==> src/rtl/uart_tx_serializer.sv <==
// uart_tx_serializer: asynchronous serial transmitter back end.
// Accepts one byte per valid/ack handshake and sends it on txd as a frame:
// start bit, 8 data bits LSB-first, optional parity bit, then 1 or 2 stop bits.
//
// Ports:
//   clk            system clock, rising edge
//   rst_n          synchronous reset, active low
//   tx_data        byte to send, sampled only on acceptance
//   tx_data_valid  upstream request, held until tx_data_ack
//   tx_data_ack    one-cycle pulse in the first start-bit cycle
//   txd            serial line, idles high
//   busy           high from acceptance until the frame completes
module uart_tx_serializer #(
  parameter int unsigned CLKS_PER_BIT = 434,
  parameter bit          PARITY_EN    = 1'b0,
  parameter bit          PARITY_ODD   = 1'b0,
  parameter int unsigned STOP_BITS    = 1
) (
  input  logic       clk,
  input  logic       rst_n,
  input  logic [7:0] tx_data,
  input  logic       tx_data_valid,
  output logic       tx_data_ack,
  output logic       txd,
  output logic       busy
);

  typedef enum logic [2:0] {
    StIdle,
    StStart,
    StData,
    StParity,
    StStop
  } state_e;

  localparam logic [15:0] BaudLast = 16'(CLKS_PER_BIT - 1);
  localparam logic [2:0]  StopLast = 3'(STOP_BITS - 1);

  state_e      state_q, state_d;
  logic [15:0] baud_q, baud_d;
  logic [2:0]  bit_q, bit_d;
  logic [7:0]  shift_q, shift_d;
  logic        parity_q, parity_d;
  logic        txd_q, txd_d;
  logic        ack_q, ack_d;
  logic        busy_q, busy_d;
  logic        baud_end;

  assign baud_end = (baud_q == BaudLast);

  always_comb begin
    state_d  = state_q;
    baud_d   = baud_q + 16'd1;
    bit_d    = bit_q;
    shift_d  = shift_q;
    parity_d = parity_q;
    txd_d    = txd_q;
    ack_d    = 1'b0;
    busy_d   = busy_q;

    unique case (state_q)
      StIdle: begin
        baud_d = 16'd0;
        bit_d  = 3'd0;
        txd_d  = 1'b1;
        busy_d = 1'b0;
        if (tx_data_valid) begin
          shift_d  = tx_data;
          parity_d = (^tx_data) ^ PARITY_ODD;
          ack_d    = 1'b1;
          busy_d   = 1'b1;
          txd_d    = 1'b0;
          state_d  = StStart;
        end
      end

      StStart: begin
        if (baud_end) begin
          baud_d  = 16'd0;
          bit_d   = 3'd0;
          txd_d   = shift_q[0];
          state_d = StData;
        end
      end

      StData: begin
        if (baud_end) begin
          baud_d = 16'd0;
          if (bit_q == 3'd7) begin
            bit_d = 3'd0;
            if (PARITY_EN) begin
              txd_d   = parity_q;
              state_d = StParity;
            end else begin
              txd_d   = 1'b1;
              state_d = StStop;
            end
          end else begin
            bit_d   = bit_q + 3'd1;
            shift_d = {1'b0, shift_q[7:1]};
            // Next bit is the one that lands in position 0 after the shift.
            txd_d   = shift_q[1];
          end
        end
      end

      StParity: begin
        if (baud_end) begin
          baud_d  = 16'd0;
          bit_d   = 3'd0;
          txd_d   = 1'b1;
          state_d = StStop;
        end
      end

      StStop: begin
        // bit_q counts stop bits here so two stop bits reuse the same counter.
        if (baud_end) begin
          baud_d = 16'd0;
          if (bit_q == StopLast) begin
            bit_d   = 3'd0;
            busy_d  = 1'b0;
            txd_d   = 1'b1;
            state_d = StIdle;
          end else begin
            bit_d = bit_q + 3'd1;
          end
        end
      end

      default: begin
        state_d = StIdle;
        baud_d  = 16'd0;
        bit_d   = 3'd0;
        txd_d   = 1'b1;
        busy_d  = 1'b0;
      end
    endcase
  end

  always_ff @(posedge clk) begin
    if (!rst_n) begin
      state_q  <= StIdle;
      baud_q   <= 16'd0;
      bit_q    <= 3'd0;
      shift_q  <= 8'd0;
      parity_q <= 1'b0;
      txd_q    <= 1'b1;
      ack_q    <= 1'b0;
      busy_q   <= 1'b0;
    end else begin
      state_q  <= state_d;
      baud_q   <= baud_d;
      bit_q    <= bit_d;
      shift_q  <= shift_d;
      parity_q <= parity_d;
      txd_q    <= txd_d;
      ack_q    <= ack_d;
      busy_q   <= busy_d;
    end
  end

  assign txd         = txd_q;
  assign tx_data_ack = ack_q;
  assign busy        = busy_q;

endmodule

==> config.mk <==
export PLATFORM = ihp-sg13g2
export DESIGN_NAME = uart_tx_serializer
export DESIGN_NICKNAME = d
export VERILOG_FILES = /design/src/rtl/uart_tx_serializer.sv
export SDC_FILE = /design/constraint.sdc
export NUM_CORES = 1
export LEC_CHECK = 0
export BUFFER_PORTS_ARGS = -buffer_cell sg13g2_buf_2
export CORE_ASPECT_RATIO = 1.5
export CORE_MARGIN = 17
export CORE_UTILIZATION = 55
export CTS_CLUSTER_DIAMETER = 50
export DETAILED_ROUTE_END_ITERATION = 10
export PLACE_DENSITY_LB_ADDON = 0.12
export REMOVE_ABC_BUFFERS = 1
export SLEW_MARGIN = 10
export SYNTH_ARGS = -nofsm -noshare
export SYNTH_HDL_FRONTEND = slang
export SYNTH_SLANG_ARGS = --single-unit
==> constraint.sdc <==
create_clock -name clk -period 1.33 [get_ports clk]
set_input_delay 0.1995 -clock clk [delete_from_list [all_inputs] [get_ports clk]]
set_output_delay 0.1995 -clock clk [all_outputs]
set_load 0.02 [all_outputs]
==> flow_metrics.py <==
metrics = {
    "cells_and_area": {
        "final.fill_count": 289,
        "final_cell_count_no_fill": 257,
        "syn_to_final_growth_pct": 15.9,
        "utilization_pct": 66.6,
        "nets": 263,
        "multi_input_area_um2": 1490,
        "final_layout_size_suffix_gt1_share_pct": 10.1,
        "seq_area_um2": 1620,
        "postLayoutCellArea_um2": 3770,
        "antennaDiodeCount": 0,
    },
    "placed_design": {
        "dp_slack_ps": 101,
        "place_congestion": 0.436,
        "portBuffers": 13,
        "dpl.cell_count": 240,
        "dp_hpwl_um": 3990,
        "place_area_um2": 3590,
    },
    "pwr": {
        "combinationalPowerShare_pct": 5.3,
        "clockPowerShare_pct": 25.7,
        "irDropWorstVdd_mv": 5.56,
        "switching_share_pct": 16.4,
        "intPower_mw": 1.68,
        "leakage_nw": 131,
        "switching_power_mw": 0.328,
        "p_per_area_nw_per_um2": 531,
        "seqPwrFrac_pct": 69.0,
        "finalPower_mw": 2.00,
    },
    "sta": {
        "hold_viol_final": 0,
        "final.min_clock_period_ps": 1210,
        "finalCritPeriodShare_pct": 90.8,
        "max_freq_mhz": 828,
        "drv_slew": 0,
        "fin_setup_tns_ps": 0,
        "drv_fanout": 0,
        "setup_slack_ps": 123,
        "grt_setup_unrepaired": "no",
        "hold_ws_ps": 151,
        "fin_skew_ps": 4.15,
        "slew_headroom_pct": 90.5,
        "worstMarginPinSlew_ps": 238,
        "finalSetupViolCount": 0,
    },
    "drt": {
        "wl_metal3_um": 1820,
        "drtAntennaViolNets": 0,
        "drt_iter0_markers": 141,
        "drc": 0,
        "wl_per_cell_um": 20.2,
        "drt-total-wl_um": 5200,
        "metal4WireLength_um": 373,
        "dr_total_vias": 1491,
        "via_per_inst": 5.80,
        "drt_pass1_iterations": 4,
        "drt-metal2-wl_um": 3010,
    },
    "critical_path": {
        "crit_path_end_kind": "register",
        "worstPathArrival_ps": 1310,
        "worst-setup-path-type": "reg -> reg",
        "worstPathMaxFanout": 8,
        "cp-start-kind": "register",
        "cpPeakStageDelay_ps": 250,
        "crit_chain": "nor2b_1, nand3_1, or4_1, buf_1, nand4_1, o21ai_1",
        "cp_data_required_time_ps": 1430,
        "rrSetupSlack_ps": 120,
        "cpMaxStageDelayCell": "dfrbpq_1",
        "ff2ff_path_depth": 6,
    },
    "logic_synthesis": {
        "syn-cell-area_um2": 3250,
        "yosysWarnings": 1,
        "ys_seq_elements": 33,
        "yosysSeqAreaShare_pct": 49.7,
        "synth_top_cell_area_share_pct": 49.7,
        "syn-instance-count": 190,
        "synth_commonest_cells": "dfrbpq_1, nor2_1, nand2_1",
        "syn_area_per_cell_um2": 17.1,
        "yosys-top-cells-area": "dfrbpq_1, nand4_1, nor2_1",
        "yosysUniqueCellTypes": 30,
        "synth_top_area_cell": "dfrbpq_1",
        "synth.most_common_cell": "dfrbpq_1",
        "ys.flop_type": "dfrbpq_1",
    },
    "floorplan": {
        "die_area_um2": 12400,
        "die_w_um": 96.8,
        "io_pins": 14,
        "initial_core_util_pct": 57.5,
        "taps": 0,
        "row_count": 24,
        "die_h_um": 128,
        "core-area_um2": 5660,
    },
    "clock_network": {
        "clockRootBuffer": "buf_4",
        "cts_tree": "done",
        "ctsHoldBuffers": 0,
        "cts.path.max_buffers": 2,
        "clock_tree.htree_level_count": 3,
        "cts.clk_slew.worst_paths_ps": 40,
        "clock_latency_ps": 220,
        "cts_made_buffers": 9,
        "cts_sinks": 33,
    },
    "grt": {
        "gr-total-overflow": 0,
        "track_usage_pct": 6.48,
        "grt_max_degree": 9,
        "antenna_found_initial": 0,
        "grt_pass1_vias": 1489,
        "grt_pass1_wl_um": 8470,
    },
    "hold_path": {
        "hold_path.class": "in -> reg",
        "hold_depth": 3,
    },
    "status": {
        "outcome": "finished, final reports clean",
    },
    "run": {
        "maxCapViolations": 0,
    },
}
-- worst paths after layout --
path,start,endpoint
worst max-delay path,baud_q[0],shift_q[2]
worst min-delay path,tx_data[7],shift_q[7]
worst max register to register,baud_q[0],shift_q[2]
worst min register to register,shift_q[3],shift_q[3]
-- cell usage in the layout (no fill, tap or decap), types with 5 or more instances in the layout --
cell / n
buf_4: 9
xnor2_1: 5
mux2_1: 8
nor2_1: 22
nand4_1: 15
xor2_1: 11
a21oi_1: 8
and2_1: 9
inv_1: 12
nand3_1: 8
tiehi: 33
buf_2: 14
dfrbpq_1: 33
nand2_1: 16
o21ai_1: 12
nand2b_1: 8
buf_1: 14
-- sequential cells by signal, summed over array words and instances, names as in the netlist --
signal / cells
busy: 1
tx_data_ack: 1
txd: 1
state_q: 3
bit_q: 3
shift_q: 8
baud_q: 16
-- area by class of cell --
class / instances / share of cell area [%]
Clock inverter: 7 / 1.01
Tie cell: 33 / 6.35
Clock buffer: 9 / 3.46
Multi-Input combinational cell: 142 / 39.5
Inverter: 5 / 0.722
Sequential cell: 33 / 42.9
Timing Repair Buffer: 28 / 6.06
-- cell families (layout without fill, tap and decap cells) --
group | Yosys count | in the layout | synth area share, %
flops | 33 | 33 | 49.7
other cells | 1 | 33 | 0.223
xor+xnor | 16 | 16 | 7.14
buf+inv | 14 | 49 | 4.29
mux | 8 | 8 | 4.46
simple gates | 93 | 93 | 26.7
compound gates | 25 | 25 | 7.53
-- power groups by stage --
stage	combinational, mW	clock [mW]	sequential, mW
final	0.106	0.515	1.38
after global routing	0.119	0.573	1.38
after CTS	0.102	0.527	1.38
after detailed placement	0.101	0	1.40
after global placement	0.0987	0	1.40
after floorplan	0.0598	0	1.40
-- repair_timing --
item | in CTS | in global routing
setup buffers | 0 | 1
endpoints found under the setup margin | 0 | 3
gates resized for setup | 0 | 0
-- per-layer routing --
metal	track usage (%)	share of wire, %
Metal2	18.9	58
Metal3	8.01	35
Metal4	0.693	7.2
Metal5	0	0
-- worst max-delay path, delay by kind of cell (launching register included) --
family / cells / cell delay [ps]
AO/OA/AOI/OAI: 1 / 50
flip-flops: 1 / 250
AND/OR/NAND/NOR: 4 / 630
buffers and inverters: 1 / 150
Power figures use the tool's default switching activity.
